**src/rtl/instr_fetch_if.sv**
```systemverilog
// Instruction memory read channel: req/ready request phase, rvalid response.
interface instr_fetch_if #(
    parameter int ADDR_WIDTH  = 16,
    parameter int INSTR_WIDTH = 32
);
    logic                   mem_req;
    logic [ADDR_WIDTH-1:0]  mem_addr;
    logic                   mem_ready;
    logic                   mem_rvalid;
    logic [INSTR_WIDTH-1:0] mem_rdata;

    modport master (
        output mem_req,
        output mem_addr,
        input  mem_ready,
        input  mem_rvalid,
        input  mem_rdata
    );

    modport slave (
        input  mem_req,
        input  mem_addr,
        output mem_ready,
        output mem_rvalid,
        output mem_rdata
    );
endinterface

```
**src/rtl/instruction_fetch_unit.sv**
```systemverilog
// Fetch stage: owns PC and IR, runs one instruction read per fetch_start.
module instruction_fetch_unit #(
    parameter int ADDR_WIDTH     = 16,
    parameter int INSTR_WIDTH    = 32,
    parameter int RESET_PC       = 0,
    parameter int PC_STEP        = 1,
    parameter int TIMEOUT_CYCLES = 255
) (
    input  logic                   clk,
    input  logic                   rst_n,
    input  logic                   fetch_start,
    input  logic                   pc_load,
    input  logic [ADDR_WIDTH-1:0]  pc_load_value,
    instr_fetch_if.master          mem,
    output logic [INSTR_WIDTH-1:0] instr,
    output logic [5:0]             opcode,
    output logic [ADDR_WIDTH-1:0]  pc,
    output logic                   fetch_done,
    output logic                   busy,
    output logic                   fault
);

    localparam logic [ADDR_WIDTH-1:0] RST_PC = ADDR_WIDTH'(RESET_PC);
    localparam logic [ADDR_WIDTH-1:0] STEP   = ADDR_WIDTH'(PC_STEP);
    localparam logic [7:0]            TO     = 8'(TIMEOUT_CYCLES);

    typedef enum logic [2:0] {
        S_IDLE,
        S_REQ,
        S_WAIT,
        S_DONE,
        S_FAULT
    } state_t;

    state_t                  state;
    logic [ADDR_WIDTH-1:0]   pc_q;
    logic [ADDR_WIDTH-1:0]   addr_q;
    logic [INSTR_WIDTH-1:0]  instr_q;
    logic                    req_q;
    logic                    done_q;
    logic                    busy_q;
    logic                    fault_q;
    logic [7:0]              cnt;
    logic                    pend;
    logic [ADDR_WIDTH-1:0]   pend_val;

    always_ff @(posedge clk or negedge rst_n) begin
        if (!rst_n) begin
            state    <= S_IDLE;
            pc_q     <= RST_PC;
            addr_q   <= RST_PC;
            instr_q  <= '0;
            req_q    <= 1'b0;
            done_q   <= 1'b0;
            busy_q   <= 1'b0;
            fault_q  <= 1'b0;
            cnt      <= '0;
            pend     <= 1'b0;
            pend_val <= '0;
        end else begin
            done_q <= 1'b0;
            unique case (state)
                S_IDLE: begin
                    if (pc_load) begin
                        pc_q <= pc_load_value;
                    end
                    if (fetch_start) begin
                        state  <= S_REQ;
                        req_q  <= 1'b1;
                        busy_q <= 1'b1;
                        addr_q <= pc_load ? pc_load_value : pc_q;
                    end
                end
                S_REQ: begin
                    if (pc_load) begin
                        pend     <= 1'b1;
                        pend_val <= pc_load_value;
                    end
                    if (mem.mem_ready) begin
                        state <= S_WAIT;
                        req_q <= 1'b0;
                        cnt   <= '0;
                    end
                end
                S_WAIT: begin
                    if (pc_load) begin
                        pend     <= 1'b1;
                        pend_val <= pc_load_value;
                    end
                    if (mem.mem_rvalid) begin
                        state   <= S_DONE;
                        busy_q  <= 1'b0;
                        done_q  <= 1'b1;
                        instr_q <= mem.mem_rdata;
                        pend    <= 1'b0;
                        // A load arriving with the response is the newest one.
                        if (pc_load) begin
                            pc_q <= pc_load_value;
                        end else if (pend) begin
                            pc_q <= pend_val;
                        end else begin
                            pc_q <= addr_q + STEP;
                        end
                    end else if (cnt + 8'd1 == TO) begin
                        state   <= S_FAULT;
                        busy_q  <= 1'b0;
                        fault_q <= 1'b1;
                    end else begin
                        cnt <= cnt + 8'd1;
                    end
                end
                S_DONE: begin
                    state <= S_IDLE;
                    if (pc_load) begin
                        pc_q <= pc_load_value;
                    end
                end
                S_FAULT: begin
                    req_q   <= 1'b0;
                    busy_q  <= 1'b0;
                    fault_q <= 1'b1;
                end
                default: state <= S_IDLE;
            endcase
        end
    end

    assign mem.mem_req  = req_q;
    assign mem.mem_addr = addr_q;
    assign instr        = instr_q;
    assign opcode       = instr_q[INSTR_WIDTH-1 -: 6];
    assign pc           = pc_q;
    assign fetch_done   = done_q;
    assign busy         = busy_q;
    assign fault        = fault_q;

endmodule

```
**src/flat_wrapper.sv**
```systemverilog
// flat-port wrapper written by rule: the top's interface ports become plain ports
module instruction_fetch_unit_flat 
#(
    parameter int ADDR_WIDTH     = 16,
    parameter int INSTR_WIDTH    = 32,
    parameter int RESET_PC       = 0,
    parameter int PC_STEP        = 1,
    parameter int TIMEOUT_CYCLES = 255
)
  (clk, rst_n, fetch_start, pc_load, pc_load_value, instr, opcode, pc, fetch_done, busy, fault, mem_mem_req, mem_mem_addr, mem_mem_ready, mem_mem_rvalid, mem_mem_rdata);
  instr_fetch_if #(.ADDR_WIDTH(ADDR_WIDTH), .INSTR_WIDTH(INSTR_WIDTH)) mem_i ();
  input  logic clk;
  input  logic rst_n;
  input  logic fetch_start;
  input  logic pc_load;
  input  logic [ADDR_WIDTH-1:0] pc_load_value;
  output logic [INSTR_WIDTH-1:0] instr;
  output logic [5:0] opcode;
  output logic [ADDR_WIDTH-1:0] pc;
  output logic fetch_done;
  output logic busy;
  output logic fault;
  output wire logic [$bits(mem_i.mem_req)-1:0] mem_mem_req;
  output wire logic [$bits(mem_i.mem_addr)-1:0] mem_mem_addr;
  input wire logic [$bits(mem_i.mem_ready)-1:0] mem_mem_ready;
  input wire logic [$bits(mem_i.mem_rvalid)-1:0] mem_mem_rvalid;
  input wire logic [$bits(mem_i.mem_rdata)-1:0] mem_mem_rdata;
  assign mem_mem_req = mem_i.mem_req;
  assign mem_mem_addr = mem_i.mem_addr;
  assign mem_i.mem_ready = mem_mem_ready;
  assign mem_i.mem_rvalid = mem_mem_rvalid;
  assign mem_i.mem_rdata = mem_mem_rdata;
  instruction_fetch_unit #(.ADDR_WIDTH(ADDR_WIDTH), .INSTR_WIDTH(INSTR_WIDTH), .RESET_PC(RESET_PC), .PC_STEP(PC_STEP), .TIMEOUT_CYCLES(TIMEOUT_CYCLES)) u_core (.clk(clk), .rst_n(rst_n), .fetch_start(fetch_start), .pc_load(pc_load), .pc_load_value(pc_load_value), .mem(mem_i), .instr(instr), .opcode(opcode), .pc(pc), .fetch_done(fetch_done), .busy(busy), .fault(fault));
endmodule
```
**config.mk**
```make
export PLATFORM = asap7
export DESIGN_NAME = instruction_fetch_unit_flat
export DESIGN_NICKNAME = d
export VERILOG_FILES = /design/src/rtl/instr_fetch_if.sv /design/src/rtl/instruction_fetch_unit.sv /design/src/flat_wrapper.sv
export SDC_FILE = /design/constraint.sdc
export NUM_CORES = 1
export LEC_CHECK = 0
export BUFFER_PORTS_ARGS = -buffer_cell BUFx2_ASAP7_75t_R
export CAP_MARGIN = 20
export CORE_MARGIN = 2
export CORE_UTILIZATION = 45
export CORNER = WC
export CTS_BUF_LIST = BUFx8_ASAP7_75t_R
export DETAILED_ROUTE_END_ITERATION = 10
export PLACE_DENSITY = 0.77
export SKIP_LAST_GASP = 1
export SYNTH_ARGS = -nofsm -noshare
export SYNTH_HDL_FRONTEND = slang
export SYNTH_SLANG_ARGS = --single-unit
```
**constraint.sdc**
```tcl
# times in ps, capacitances in fF
create_clock -name clk -period 569 [get_ports clk]
set_input_delay 56.9 -clock clk [delete_from_list [all_inputs] [get_ports clk]]
set_output_delay 56.9 -clock clk [all_outputs]
set_load 1 [all_outputs]
```
**asap7_excerpts/config.mk**
```make
# From asap7/config.mk (excerpt)
# The design's config.mk overrides what is set with ?=.
export DONT_USE_CELLS          = *x1p*_ASAP7* *xp*_ASAP7*
export DONT_USE_CELLS          += SDF* ICG*
export IO_PLACER_H             ?= M4
export IO_PLACER_V             ?= M5
export PLACE_DENSITY ?= 0.60
export MIN_ROUTING_LAYER       ?= M2
export MIN_CLK_ROUTING_LAYER   ?= M4
export MAX_ROUTING_LAYER       ?= M7
```
**asap7_excerpts/tech.lef**
```lef
# From asap7/lef/asap7_tech_1x_201209.lef (excerpt)
LAYER M1
  TYPE ROUTING ;
  DIRECTION VERTICAL ;
  PITCH 0.036 ;
  WIDTH 0.018 ;
END M1
LAYER M2
  TYPE ROUTING ;
  DIRECTION HORIZONTAL ;
  WIDTH 0.018 ;
  PITCH 0.045 0.036 ;
END M2
LAYER M3
  TYPE ROUTING ;
  DIRECTION VERTICAL ;
  PITCH 0.036 ;
  WIDTH 0.018 ;
END M3
LAYER M4
  TYPE ROUTING ;
  DIRECTION HORIZONTAL ;
  PITCH 0.048 ;
  WIDTH 0.024 ;
END M4
LAYER M5
  TYPE ROUTING ;
  DIRECTION VERTICAL ;
  PITCH 0.048 ;
  WIDTH 0.024 ;
END M5
LAYER M6
  TYPE ROUTING ;
  DIRECTION HORIZONTAL ;
  PITCH 0.064 ;
  WIDTH 0.032 ;
END M6
LAYER M7
  TYPE ROUTING ;
  DIRECTION VERTICAL ;
  PITCH 0.064 ;
  WIDTH 0.032 ;
  TYPE ROUTING ;
  DIRECTION VERTICAL ;
END M7
# From asap7/lef/asap7sc7p5t_28_R_1x_220121a.lef (excerpt)
SITE asap7sc7p5t
  CLASS CORE ;
  SIZE 0.054 BY 0.270 ;
END asap7sc7p5t
```
**asap7_excerpts/setRC.tcl**
```tcl
# From asap7/setRC.tcl (excerpt)
# Resistance in kohm and capacitance in fF, per um of wire. Final timing uses extracted values instead.
set_layer_rc -layer M2 -resistance 4.62311E-02 -capacitance 1.84542E-01
set_layer_rc -layer M3 -resistance 3.63251E-02 -capacitance 1.53955E-01
set_layer_rc -layer M4 -resistance 2.03083E-02 -capacitance 1.89434E-01
set_layer_rc -layer M5 -resistance 1.93005E-02 -capacitance 1.71593E-01
set_layer_rc -layer M6 -resistance 1.18619E-02 -capacitance 1.76146E-01
set_layer_rc -layer M7 -resistance 1.25311E-02 -capacitance 1.47030E-01
set_wire_rc -signal -resistance 3.23151E-02 -capacitance 1.73323E-01
set_wire_rc -clock -resistance 5.13971E-02 -capacitance 1.44549E-01
```
**asap7_excerpts/cells.lib**
```liberty
/* Excerpt of the cell library that the flow read, with its values unchanged. It holds, for a
   selection of cell families, the type with the most total area after synthesis of the first run.
   It also covers part of the worst setup path after layout of the first run. Delay tables are given
   for some arcs of that path. All files have the units and conditions of the first. Everything else
   is left out. */
/* asap7/lib/NLDM/asap7sc7p5t_AO_RVT_SS_nldm_211120.lib.gz */
library (asap7sc7p5t_AO_RVT_SS_nldm_211120) {
  delay_model : table_lookup;
  capacitive_load_unit (1,ff);
  leakage_power_unit : "1pW";
  time_unit : "1ps";
  voltage_unit : "1V";
  input_threshold_pct_fall : 50;
  input_threshold_pct_rise : 50;
  nom_temperature : 100;
  nom_voltage : 0.63;
  output_threshold_pct_fall : 50;
  output_threshold_pct_rise : 50;
  slew_lower_threshold_pct_fall : 10;
  slew_lower_threshold_pct_rise : 10;
  slew_upper_threshold_pct_fall : 90;
  slew_upper_threshold_pct_rise : 90;
  operating_conditions (PVT_0P63V_100C) {
    process : 1;
    temperature : 100;
    voltage : 0.63;
  }
  cell (AO21x1_ASAP7_75t_R) {
    area : 0.08748;
    leakage_power () {
      value : 1595.57;
    }
    pin (Y) {
      direction : output;
      function : "(A1 * A2) + (B)";
    }
    pin (A1) {
      direction : input;
      capacitance : 0.514506;
    }
    pin (A2) {
      direction : input;
      capacitance : 0.528252;
    }
    pin (B) {
      direction : input;
      capacitance : 0.529141;
    }
  }
}
/* asap7/lib/NLDM/asap7sc7p5t_SEQ_RVT_SS_nldm_220123.lib */
library (asap7sc7p5t_SEQ_RVT_SS_nldm_220123) {
  lu_table_template (delay_template_7x7) {
    variable_1 : input_net_transition;
    variable_2 : total_output_net_capacitance;
  }
  cell (DFFASRHQNx1_ASAP7_75t_R) {
    area : 0.37908;
    leakage_power () {
      value : 4004.39;
    }
    pin (QN) {
      direction : output;
      function : "IQN";
      timing () {
        related_pin : "CLK";
        timing_sense : non_unate;
        timing_type : rising_edge;
        cell_fall (delay_template_7x7) {
          index_1 ("5, 10, 20, 40, 80, 160, 320");
          index_2 ("0.72, 1.44, 2.88, 5.76, 11.52, 23.04, 46.08");
          values ( \
            "80.3453, 89.6984, 103.894, 124.444, 157.11, 215.258, 327.35", \
            "82.1774, 91.5516, 105.75, 126.286, 158.988, 217.08, 329.112", \
            "85.879, 95.2297, 109.433, 129.978, 162.66, 220.817, 332.963", \
            "92.7843, 102.134, 116.347, 136.878, 169.595, 227.733, 339.94", \
            "103.8, 113.186, 127.4, 147.952, 180.674, 238.76, 350.848", \
            "119.48, 128.851, 143.06, 163.615, 196.357, 254.443, 366.515", \
            "141.763, 151.05, 165.217, 185.76, 218.484, 276.574, 388.898" \
          );
        }
      }
    }
    pin (CLK) {
      direction : input;
      capacitance : 0.433982;
    }
    pin (D) {
      direction : input;
      capacitance : 0.527811;
    }
    pin (RESETN) {
      direction : input;
      capacitance : 0.704025;
    }
    pin (SETN) {
      direction : input;
      capacitance : 1.02641;
    }
    ff (IQN,IQNN) {
      clear : "!SETN";
      clocked_on : "CLK";
      next_state : "!D";
      preset : "!RESETN";
    }
  }
}
/* asap7/lib/NLDM/asap7sc7p5t_SIMPLE_RVT_SS_nldm_211120.lib.gz */
library (asap7sc7p5t_SIMPLE_RVT_SS_nldm_211120) {
  lu_table_template (delay_template_7x7_x1) {
    variable_1 : input_net_transition;
    variable_2 : total_output_net_capacitance;
  }
  cell (AND3x1_ASAP7_75t_R) {
    area : 0.08748;
    leakage_power () {
      value : 1507.8;
    }
    pin (Y) {
      direction : output;
      function : "(A * B * C)";
    }
    pin (A) {
      direction : input;
      capacitance : 0.548668;
    }
    pin (B) {
      direction : input;
      capacitance : 0.511133;
    }
    pin (C) {
      direction : input;
      capacitance : 0.510343;
    }
  }
  cell (OR4x1_ASAP7_75t_R) {
    area : 0.10206;
    pin (Y) {
      direction : output;
      function : "(A) + (B) + (C) + (D)";
      timing () {
        related_pin : "C";
        timing_sense : positive_unate;
        timing_type : combinational;
        cell_fall (delay_template_7x7_x1) {
          index_1 ("5, 10, 20, 40, 80, 160, 320");
          index_2 ("0.72, 1.44, 2.88, 5.76, 11.52, 23.04, 46.08");
          values ( \
            "55.8305, 62.1563, 72.2673, 88.9718, 118.536, 174.891, 286.385", \
            "56.8317, 63.1459, 73.2411, 89.9646, 119.531, 175.885, 287.384", \
            "58.7006, 65.0076, 75.1061, 91.827, 121.428, 177.756, 289.253", \
            "62.1578, 68.4598, 78.5703, 95.2756, 124.853, 181.19, 292.716", \
            "68.5641, 74.97, 85.1382, 101.969, 131.607, 187.915, 299.43", \
            "77.4539, 84.1589, 94.863, 112.248, 142.525, 199.155, 310.546", \
            "92.0786, 99.2649, 110.555, 128.498, 159.276, 216.44, 328.729" \
          );
        }
      }
    }
    pin (A) {
      direction : input;
      capacitance : 0.553988;
    }
    pin (B) {
      direction : input;
      capacitance : 0.50988;
    }
    pin (C) {
      direction : input;
      capacitance : 0.505853;
    }
    pin (D) {
      direction : input;
      capacitance : 0.524946;
    }
  }
}
```
# Word-level counts from Yosys, hierarchy flattened
# Index checks and enable logic that the tools add are counted.
# classes
reduce_logical,17
add_sub_neg,2
bitwise_logic,1
n_mux,28
n_eq_ne,12
# op_table
operator,n
$mux W16,4
$pmux W16 S2,1
$mux W8,3
$add A16 B1 Y16 const B,1
$pmux W8 S2,1
$mux W3,4
$pmux W3 S4,1
$mux W1,10
$ne A2 B2 Y1 const B,5
$reduce_and A3 Y1,3
$add A8 B1 Y8 const B,1
$eq A8 B8 Y1 const B,1
$reduce_and A2 Y1,4
$reduce_and A4 Y1,2
$eq A3 B2 Y1 const B,2
$pmux W1 S3,2
$reduce_bool A2 Y1,3
$reduce_bool A3 Y1,2
$pmux W1 S2,2
$reduce_or A2 Y1,2
$eq A3 B1 Y1 const B,1
$eq A3 B3 Y1 const B,1
$logic_not A3 Y1,1
$ne A3 B2 Y1 const B,1
2 further kinds,2
# totals
word_cells,71
inputBits,54
output_inout_bits,74
register_bits,96

# Longest topological paths before layout
# Gate-level depths: netlist of the first run.
# logic_depth
word_depth,5
ltp_mapped,8
mapped_depth_nobuf,6

# Least setup slack after synthesis of the first run
# Ideal clock, no wire load.
# synth_timing
path_type,register to register
from,"register u_core.addr_q[0], in the netlist u_core.mem.mem_addr[0]"
to,"register u_core.pc_q[15], in the netlist u_core.pc[15]"
arrival_time_ps,435.0
stages_incl_launch_ff,8
required_ps,529.0
setup_slack_ps,94.0
n_path_buf,2
period_less_slack_ps,475.0
cell_sequence,DFFASRHQNx1 OR5x1 BUFx6f OR3x1 BUFx6f OA211x2 OR4x1 AOI22x1
# synth_between
elab_chain_cells,5
# synth_lines
element,line_no,rtl
from (decl),instruction_fetch_unit.sv:37,logic [ADDR_WIDTH-1:0] addr_q;
from (signal assigned),instruction_fetch_unit.sv:71,addr_q <= pc_load ? pc_load_value : pc_q;
$add A16 B1 Y16,instruction_fetch_unit.sv:102,pc_q <= addr_q + STEP;
$mux W16,instruction_fetch_unit.sv:99,end else if (pend) begin
$mux W16,instruction_fetch_unit.sv:97,if (pc_load) begin
$mux W16,instruction_fetch_unit.sv:90,if (mem.mem_rvalid) begin
$pmux W16 S2,instruction_fetch_unit.sv:62,unique case (state)
to (signal assigned),instruction_fetch_unit.sv:65,pc_q <= pc_load_value;
to (signal assigned),instruction_fetch_unit.sv:98,pc_q <= pc_load_value;
to (signal assigned),instruction_fetch_unit.sv:100,pc_q <= pend_val;
to (decl),instruction_fetch_unit.sv:36,logic [ADDR_WIDTH-1:0] pc_q;
# Every way passes these cells. The select of a mux whose other input is x is not followed.
# A chain may end at the register's enable or synchronous reset.

# Worst setup path after layout of the first run
# layout_timing
from,"register u_core.addr_q[2], in the netlist u_core.mem.mem_addr[2]"
to,"register u_core.pc_q[15], in the netlist u_core.pc[15]"
# The elaborated chain is that of the path after synthesis.

# The excerpt's cells in the synthesized netlist of the first run
# synth_cell_usage
lib_cell,n,total_area_um2
DFFASRHQNx1,96,36.392
AO21x1,70,6.124
AND3x1,47,4.112
OR4x1,5,0.510
types not in the excerpt (30),327,29.233
all cells,545,76.370

# Slew, load and delay along the final worst setup path of the first run
# With extracted wires. A load is pins plus wire; the timer also models wire resistance, so a delay can differ from the table's value at that load.
# layout_path_start
path_type,register to register
launch_clock_arrival_ps,80.1
# layout_path_arcs
lib_cell,pins,edge_in_out,input_wire_delay_ps,in_slew_ps,load_cap_fF,cell_delay_ps
DFFASRHQNx1,CLK->QN,rise->fall,0.0,30.0,4.38,123.4
OR5x1,C->Y,fall->fall,0.1,77.3,5.60,114.4
OR3x1,A->Y,fall->fall,1.0,78.2,6.83,93.4
OA211x2,A1->Y,fall->fall,1.0,82.6,0.70,63.2
OR4x1,C->Y,fall->fall,0.1,20.7,1.11,62.2
AOI22x1,B2->Y,fall->rise,0.1,26.7,0.77,23.3
# layout_path_end
arrival_time_ps,562.2
required_ps,614.4
setup_slack_ps,52.2

==> results.cfg, run 1 <==
[yosys]
synth.top_cells.by_area = DFFASRHQNx1 48%, AO21x1 8.0%, AND3x1 5.4%
netlist.top_cell.by_area = DFFASRHQNx1
ys_async_sr_fraction_pct = 100
yosys_register_bits = 96
synth.top_cell.area_share_pct = 47.7
synth_seq_area_share_pct = 47.7
synthesis.area_per_instance_um2 = 0.140
most_used_flip_flop_cell_after_synthesis = DFFASRHQNx1
yosys_warnings = 1
syn-cell-area_um2 = 76.4
netlist_cell_types = 34
synthesis.instances = 545

[floorplan]
die_area_um2 = 290
placeableCoreArea_um2 = 164
initial_utilization_pct = 46.4
die_height_um = 17.0
floorplan.die.width_um = 17.0
rows = 47
pin_count = 128

[detailed_routing]
detailroute.wirelength.m4_um = 284
detail_route.drc_violations = 0
detailroute.via_count = 5997
m2_wirelength_um = 612
drtIter0Drc = 180
drt_first_pass_iters = 4
detailroute.wirelength.m3_um = 904
postRouteWirelength_um = 1890
drt.antenna.violating_nets = 0
vias_per_cell = 7.03
routed_wire_length_per_instance_um = 2.22

[cts]
cts-root-to-sink-buffers = 2
postCtsSetupRepairBufs = 0
clock_root_buffer = BUFx8
h_tree_levels = 3
cts.hold.buffers_added = 0
cts.reportedPaths.clkPinSlew_ps = 30
cts.repair.resized = 0
tritoncts = done
numClockSinks = 96
cts_inserted_buffers = 9
worst_skew_pair_later_pin_latency_ps = 80

[power]
totalPowerFinal_mw = 0.239
switchingPower_mw = 0.0702
netSwitchingFraction_pct = 29.4
combinationalPowerShare_pct = 9.3
peakVddDrop_mv = 1.27
p_seq_share_pct = 46.6
power.density_nw_per_um2 = 2580
pwr-share-clk_pct = 44.1
static-leakage-power_nw = 1040
internal-power_mw = 0.168

[critical_path]
cp_cell_sequence = OR5x1, OR3x1, OA211x2, OR4x1, AOI22x1
startpoint_type = register
required_time_reported_for_the_critical_path_endpoint_ps = 614
r2r.worst_path.cells = 5
timing_worst_setup_path_type = register to register
crit_arrival_ps = 562
end_kind = register
worst-path-max-fanout = 8
critical_path.max_stage_delay_ps = 123
slowest_stage = DFFASRHQNx1

[global_route]
combined_global_route_utilization_of_all_metal_layers_pct = 7.86
grt_max_degree = 54
grt_overflow_total = 0
grt_first_pass_wirelength_um = 2940
via_count_of_the_first_global_routing_pass = 5570

[sta]
hold_viol = 0
final.setup.tns_ps = 0
final_max_slew_viol_count = 0
report.final.setup_viol = 0
fmax_ghz = 1.94
max_slew_margin_pct = 34.8
min_period_over_period_pct = 90.8
worst_clock_skew_ps = 6.45
minimum_setup_slack_in_the_final_design_ps = 52.2
rsz0062_at_grt = false
tightestPinTransition_ps = 209
post-route-min-period_ps = 517

[placement]
numPortBuffers = 127
pre_cts_ws_ps = 62.1
hpwlAfterDp_um = 1430
place_inst = 837
routabilityCongestion = 0.554

[finish]
layout-drive-gt1-share_pct = 29.9
final_cell_mix = 139 x BUFx2, 96 x DFFASRHQNx1, 96 x TIEHIx1, 87 x INVx1, 70 x AO21x1
post_layout_nonfiller_instances = 853
mostFrequentLayoutCell = BUFx2
syn_to_final_growth_pct = 21.2
diodes = 0
utilization_pct = 56.3
fin_nets = 808

[status]
status = finished, final reports clean

[flow_run]
max_cap_viol_count = 0

[worst_hold_path]
hp-class = primary input to register
worst_hold_stages = 2
[area by class of cell]
cell class	instances	area (µm²)
timing repair buffer	142	10.5
sequential	96	36.4
clock inverter	6	0.437
tap	94	2.74
inverter	86	3.78
clock buffer	10	1.75
tie	96	4.20
fill	876	71.9
multi-input combinational	323	32.8
[flip-flops by register name, summed over array words and instances (netlist names), 3 cells and up]
signal / cells
u_core.cnt: 8
u_core.instr: 32
u_core.mem.mem_addr: 16
u_core.pc: 16
u_core.pend_val: 16
u_core.state: 3
[cells in the mapped netlist, types with 2 or more instances]
library cell / n
AO221x1: 8
DFFASRHQNx1: 96
OR4x2: 3
AO32x1: 5
NOR2x1: 35
NAND2x1: 26
AO22x1: 6
OR3x1: 14
AO21x1: 70
AO31x2: 3
AND4x1: 2
OR4x1: 5
AND2x2: 8
OAI22x1: 3
BUFx2: 31
OAI21x1: 7
AOI21x1: 18
INVx1: 85
OR2x4: 2
BUFx5: 2
OA211x2: 26
XNOR2x2: 9
OA21x2: 12
AND3x1: 47
AOI22x1: 4
OR2x2: 6
BUFx6f: 4
OR5x1: 2
[per-stage QoR]
| stage | cell area (µm²) | hold WS [ps] |
|---|---|---|
| 3_3_place_gp | 90.4 | 88.9 |
| 2_1_floorplan | 80.5 | 28.7 |
| 6_report | 92.6 | 7.86 |
| 5_1_grt | 92.6 | 3.62 |
| 4_1_cts | 92.6 | 6.85 |
| 3_5_place_dp | 90.4 | 91.3 |
[logic make-up after synthesis]
kind of cell,Yosys count,share of synthesized area [%]
AND/OR/NAND/NOR,151,17.8
flip-flops,96,47.7
other,1,0.0573
buffers and inverters,125,9.32
XOR/XNOR,9,1.89
AO/OA/AOI/OAI,163,23.3
[worst paths after layout]
kind                                                     from                            endpoint  slack [ps]
max in group asynchronous                               rst_n             u_core.busy$_DFFE_PN0P_         412
max reg2reg                u_core.mem.mem_addr[2]$_DFFE_PN0P_           u_core.pc[15]$_DFFE_PN0P_          52
min                                          pc_load_value[4]      u_core.pend_val[4]$_DFFE_PN0P_           8
max                        u_core.mem.mem_addr[2]$_DFFE_PN0P_           u_core.pc[15]$_DFFE_PN0P_          52
min in group asynchronous                               rst_n      u_core.pend_val[7]$_DFFE_PN0P_          11
min reg2reg                u_core.mem.mem_addr[4]$_DFFE_PN0P_  u_core.mem.mem_addr[4]$_DFFE_PN0P_          90
[power by group through the flow]
stage               Sequential (mW)  Clock [mW]  Combinational (mW)
detailed placement            0.114           0              0.0220
global placement              0.114           0              0.0218
CTS                           0.111       0.106              0.0220
global route                  0.111       0.110              0.0237
floorplan                     0.114           0              0.0107
finish                        0.111       0.105              0.0222
[per-layer routing]
metal / track usage (%) / share of wire (%)
M2: 16.3 / 32
M6: 0 / 0
M3: 15.3 / 48
M4: 4.03 / 15
M5: 2.93 / 4.8
M7: 0 / 0
[critical path: cells and delay by family (launching register included)]
| family | cells | cell delay (ps) |
|---|---|---|
| simple gates | 3 | 270 |
| compound gates | 2 | 86 |
| flops | 1 | 123 |
No activity file was read; power rests on OpenSTA's default activity.
==> run 2: changes to the inputs <==
--- a/config.mk
+++ b/config.mk
@@ -5,14 +5,15 @@
 export SDC_FILE = /design/constraint.sdc
 export NUM_CORES = 1
 export LEC_CHECK = 0
-export BUFFER_PORTS_ARGS = -buffer_cell BUFx2_ASAP7_75t_R
 export CAP_MARGIN = 20
 export CORE_MARGIN = 2
 export CORE_UTILIZATION = 45
 export CORNER = WC
 export CTS_BUF_LIST = BUFx8_ASAP7_75t_R
 export DETAILED_ROUTE_END_ITERATION = 10
-export PLACE_DENSITY = 0.77
+export DONT_BUFFER_PORTS = 1
+export PLACE_DENSITY = 0.7
+export RECOVER_POWER = 100
 export SKIP_LAST_GASP = 1
 export SYNTH_ARGS = -nofsm -noshare
 export SYNTH_HDL_FRONTEND = slang
==> run 2 against run 1 <==
Against the previous run: sequential cell count unchanged; clock power increased by 5%; the run now ends with slew limit unresolved; largest cell class unchanged; fmax increased by 0.75%; critical path depth unchanged.
==> results.cfg, run 2 (same netlist as run 1, synthesis figures left out) <==
[status]
status = finished, violations left
violations = slew limit

[flow_run]
max_cap_viol_count = 0

[finish]
syn_to_final_growth_pct = 14.9
diodes = 0
final_cell_mix = 96 x DFFASRHQNx1, 96 x TIEHIx1, 85 x INVx1, 70 x AO21x1, 67 x BUFx2
layout-drive-gt1-share_pct = 22.6
largest_reg_flops = 32
fin_nets = 735

[floorplan]
die_height_um = 17.0
rows = 47
initial_utilization_pct = 46.4
pin_count = 128
placeableCoreArea_um2 = 164
floorplan.die.width_um = 17.0
die_area_um2 = 290

[sta]
report.final.setup_viol = 0
rsz0062_at_grt = false
max_slew_margin_pct = -101
post-route-min-period_ps = 513
hold_viol = 0
min_period_over_period_pct = 90.1
final.setup.tns_ps = 0
final_max_slew_viol_count = 97
fmax_ghz = 1.95
tightestPinTransition_ps = 644
worst_clock_skew_ps = 5.82

[cts]
tritoncts = done
cts_inserted_buffers = 9
clock_root_buffer = BUFx8
worst_skew_pair_later_pin_latency_ps = 80
cts.hold.buffers_added = 58
cts.reportedPaths.clkPinSlew_ps = 30
postCtsSetupRepairBufs = 0
h_tree_levels = 3
numClockSinks = 96
cts-root-to-sink-buffers = 2

[critical_path]
r2r.worst_path.cells = 5
worst-path-max-fanout = 8
critical_path.max_stage_delay_ps = 122
startpoint_type = register
cp_cell_sequence = OR5x1, OR3x1, OA211x2, OR4x1, AOI22x1
slowest_stage = DFFASRHQNx1
end_kind = register
crit_arrival_ps = 560
required_time_reported_for_the_critical_path_endpoint_ps = 616
timing_worst_setup_path_type = register to register

[power]
power.density_nw_per_um2 = 2730
totalPowerFinal_mw = 0.239
peakVddDrop_mv = 1.92
static-leakage-power_nw = 917

[global_route]
grt_first_pass_wirelength_um = 2770
via_count_of_the_first_global_routing_pass = 5045
grt_max_degree = 97
grt_overflow_total = 0
combined_global_route_utilization_of_all_metal_layers_pct = 7.55

[detailed_routing]
drtIter0Drc = 157
drt_first_pass_iters = 4
detailroute.via_count = 5710
routed_wire_length_per_instance_um = 2.37
detail_route.drc_violations = 0
postRouteWirelength_um = 1850
drt.antenna.violating_nets = 0
vias_per_cell = 7.32

[placement]
routabilityCongestion = 0.560
numPortBuffers = 0
hpwlAfterDp_um = 1300

[worst_hold_path]
hp-class = primary input to register
worst_hold_stages = 2
==> run 2: cell types whose count changed in the layout (fill, tap and decap cells not counted) <==
cell / change
BUFx2: -72
BUFx4: -1
BUFx5: +1
BUFx6f: -1
BUFx8: -1
CKINVDCx5p33: +2
INVx1: -2
INVx4: -1
INVx6: +1
INVx8: +1
OR4x1: +1
OR4x2: -1
==> run 2: layer usage <==
metal	wire [µm]	up-vias	track usage [%]	part of all wire, %
M1	-	2008	-	-
M2	604	3130	16.1	33
M3	897	475	15.0	49
M4	265	95	3.48	14
M5	79	2	2.45	4.3
M6	0	0	0	0
M7	0	-	0	0
==> run 2: through the flow <==
step                      cell area, µm²  utilization, %  setup WS, ps  cells  hold slack, ps
after floorplan                     80.5               -          94.0    640            28.7
after global placement              80.7            49.1          69.5    705            33.8
after detailed placement            80.7            49.1          64.1    705            33.9
after CTS                           87.8            53.4          60.7    779           0.400
after global routing                87.7            53.4          44.9    780          0.0682
final                               87.7            53.4          56.1    780            4.76
==> run 2: area by class of cell <==
| class | count | area (µm²) |
|---|---|---|
| tie | 96 | 4.20 |
| clock inverter | 7 | 1.17 |
| fill | 835 | 76.7 |
| inverter | 86 | 3.78 |
| tap | 94 | 2.74 |
| timing repair buffer | 69 | 5.09 |
| clock buffer | 9 | 1.57 |
| multi-input combinational | 323 | 32.8 |
| sequential | 96 | 36.4 |
==> run 2: power breakdown <==
part | switching [mW] | internal [mW] | total [mW]
clock | 0.0609 | 0.0489 | 0.110
sequential | 0.00107 | 0.110 | 0.111
combinational | 0.0113 | 0.00607 | 0.0180
total | 0.0732 | 0.165 | 0.239
==> run 2: final timing paths <==
| path | to | slack (ps) | from |
|---|---|---|---|
| max reg2reg | u_core.pc[15]$_DFFE_PN0P_ | 56 | u_core.mem.mem_addr[2]$_DFFE_PN0P_ |
| min | u_core.pend_val[3]$_DFFE_PN0P_ | 5 | pc_load_value[3] |
| min in group asynchronous | u_core.mem.mem_addr[11]$_DFFE_PN0P_ | 131 | rst_n |
| max in group asynchronous | u_core.fault$_DFFE_PN0P_ | 311 | rst_n |
| min reg2reg | u_core.pc[10]$_DFFE_PN0P_ | 89 | u_core.pc[10]$_DFFE_PN0P_ |
| max | u_core.pc[15]$_DFFE_PN0P_ | 56 | u_core.mem.mem_addr[2]$_DFFE_PN0P_ |
==> run 2: worst max-delay path, delay by kind of cell, from the launching register on <==
| kind | cells | cell delay [ps] |
|---|---|---|
| simple gates | 3 | 268 |
| compound gates | 2 | 87 |
| flops | 1 | 122 |
==> run 3: changes to the inputs <==
--- a/config.mk
+++ b/config.mk
@@ -7,12 +7,13 @@
 export LEC_CHECK = 0
 export CAP_MARGIN = 20
 export CORE_MARGIN = 2
-export CORE_UTILIZATION = 45
+export CORE_UTILIZATION = 60
 export CORNER = WC
 export CTS_BUF_LIST = BUFx8_ASAP7_75t_R
+export CTS_CLUSTER_DIAMETER = 30
 export DETAILED_ROUTE_END_ITERATION = 10
 export DONT_BUFFER_PORTS = 1
-export PLACE_DENSITY = 0.7
+export PLACE_DENSITY = 0.86
 export RECOVER_POWER = 100
 export SKIP_LAST_GASP = 1
 export SYNTH_ARGS = -nofsm -noshare
==> run 3 against run 2 <==
Against the previous run: the run still ends with slew limit unresolved; combinational power decreased by 4%; sequential power hardly changed; critical path depth did not move; critical path type unchanged; sequential cell count unchanged; critical endpoint unchanged; register-to-register slack hardly changed; wire length decreased by 3.4%.
==> results.cfg, run 3 (same netlist as run 1, synthesis figures left out) <==
[status]
status = finished, violations left
violations = slew limit

[placement]
hpwlAfterDp_um = 1270
numPortBuffers = 0
place_inst = 692
routabilityCongestion = 0.572

[worst_hold_path]
worst_hold_stages = 2
hp-class = primary input to register

[power]
totalPowerFinal_mw = 0.233
power.density_nw_per_um2 = 2690
peakVddDrop_mv = 2.60
static-leakage-power_nw = 907

[detailed_routing]
routed_wire_length_per_instance_um = 2.34
drt_first_pass_iters = 4
drt.antenna.violating_nets = 0
m2_wirelength_um = 539
postRouteWirelength_um = 1780
detailroute.wirelength.m4_um = 272
detailroute.via_count = 5798
detail_route.drc_violations = 0
drtIter0Drc = 183
detailroute.wirelength.m3_um = 874
vias_per_cell = 7.60

[critical_path]
required_time_reported_for_the_critical_path_endpoint_ps = 613
worst-path-max-fanout = 8
critical_path.max_stage_delay_ps = 121
slowest_stage = DFFASRHQNx1
timing_worst_setup_path_type = register to register
critical_path_depth = 5
r2r.worst_path.cells = 5
cp_cell_sequence = OR5x1, OR3x1, OA211x2, OR4x1, AOI22x1
crit_arrival_ps = 557
startpoint_type = register
end_kind = register
crit_buf_inv = 0
timing.critical_path.max_delay_family = simple AND/OR/NAND/NOR gates

[finish]
syn_to_final_growth_pct = 13.3
sequential_cell_area_um2 = 36.4
largest_reg_flops = 32
fin_nets = 731
diodes = 0
area_of_the_multi_input_gates_um2 = 32.8
layout-drive-gt1-share_pct = 21.9
final_cell_mix = 96 x DFFASRHQNx1, 96 x TIEHIx1, 86 x INVx1, 70 x AO21x1, 64 x BUFx2
utilization_pct = 69.9
post_layout_nonfiller_instances = 763
n_fill_cell = 590

[sta]
post-route-min-period_ps = 513
tightestPinTransition_ps = 637
min_period_over_period_pct = 90.2
final.setup.tns_ps = 0
hold_viol = 0
worst_clock_skew_ps = 5.09
final_max_slew_viol_count = 97
rsz0062_at_grt = false
max_slew_margin_pct = -99.1
fmax_ghz = 1.95
report.final.setup_viol = 0

[global_route]
grt.m4_usage_pct = 3.93
grt_overflow_total = 0
grt_max_degree = 97
via_count_of_the_first_global_routing_pass = 5113
busiest_layer = M2
grt_first_pass_wirelength_um = 2700
grtUsagem3_pct = 18.5
globalRoutem2Util_pct = 18.6
combined_global_route_utilization_of_all_metal_layers_pct = 9.09

[cts]
cts-root-to-sink-buffers = 2
clock_root_buffer = BUFx8
cts.reportedPaths.clkPinSlew_ps = 26
cts_inserted_buffers = 9
worst_skew_pair_later_pin_latency_ps = 79
tritoncts = done
numClockSinks = 96
h_tree_levels = 3
postCtsSetupRepairBufs = 0

[floorplan]
pin_count = 128
rows = 41
floorplan.die.width_um = 15.3
die_height_um = 15.3
initial_utilization_pct = 61.7
die_area_um2 = 234
placeableCoreArea_um2 = 124

[flow_run]
max_cap_viol_count = 0
run 3: power by group:
group          switching, mW  internal (mW)  total, mW
clock                 0.0509         0.0529      0.104
sequential           0.00111          0.110      0.112
combinational         0.0106        0.00593     0.0172
run 3: worst register-to-register path, delay by kind of cell, from the launching register on:
kind / cells / stage delay [ps]
compound gates: 2 / 89
simple gates: 3 / 269
flops: 1 / 121
run 3: worst paths after layout:
| kind | start | slack (ps) | to |
|---|---|---|---|
| max | u_core.mem.mem_addr[2]$_DFFE_PN0P_ | 56 | u_core.pc[15]$_DFFE_PN0P_ |
| min | mem_mem_rvalid | 4 | u_core.instr[4]$_DFFE_PN0P_ |
| max reg2reg | u_core.mem.mem_addr[2]$_DFFE_PN0P_ | 56 | u_core.pc[15]$_DFFE_PN0P_ |
| min reg2reg | u_core.pc[10]$_DFFE_PN0P_ | 89 | u_core.pc[10]$_DFFE_PN0P_ |
| max in group asynchronous | rst_n | 316 | u_core.fault$_DFFE_PN0P_ |
| min in group asynchronous | rst_n | 136 | u_core.mem.mem_addr[11]$_DFFE_PN0P_ |
run 3: layout make-up:
class / instances / share of cell area (%)
clock inverters: 4 / 0.286
tie cells: 96 / 4.85
clock buffers: 11 / 2.22
inverters: 86 / 4.36
flip-flops and latches: 96 / 42.1
multi-input cells: 323 / 37.9
well taps: 82 / 2.76
repair buffers: 65 / 5.53
run 3: repair_timing:
item                       CTS  global route
hold endpoints to repair   142             5
hold buffers                51             5
setup endpoints to repair    0             0
run 3: routing by layer:
metal  up-vias  part of all wire, %
M5           0                  5.5
M3         587                   49
M2        3107                   30
M7           -                    0
M1        1999                    -
M4         105                   15
M6           0                    0
run 3: stage by stage:
step	setup WS, ps	hold WS, ps	cell area, µm²
global route	44.0	-0.673	86.5
finish	55.7	3.88	86.5
floorplan	94.0	28.7	80.5
global placement	70.0	33.7	80.3
detailed placement	63.5	33.4	80.3
CTS	60.4	0.104	86.3
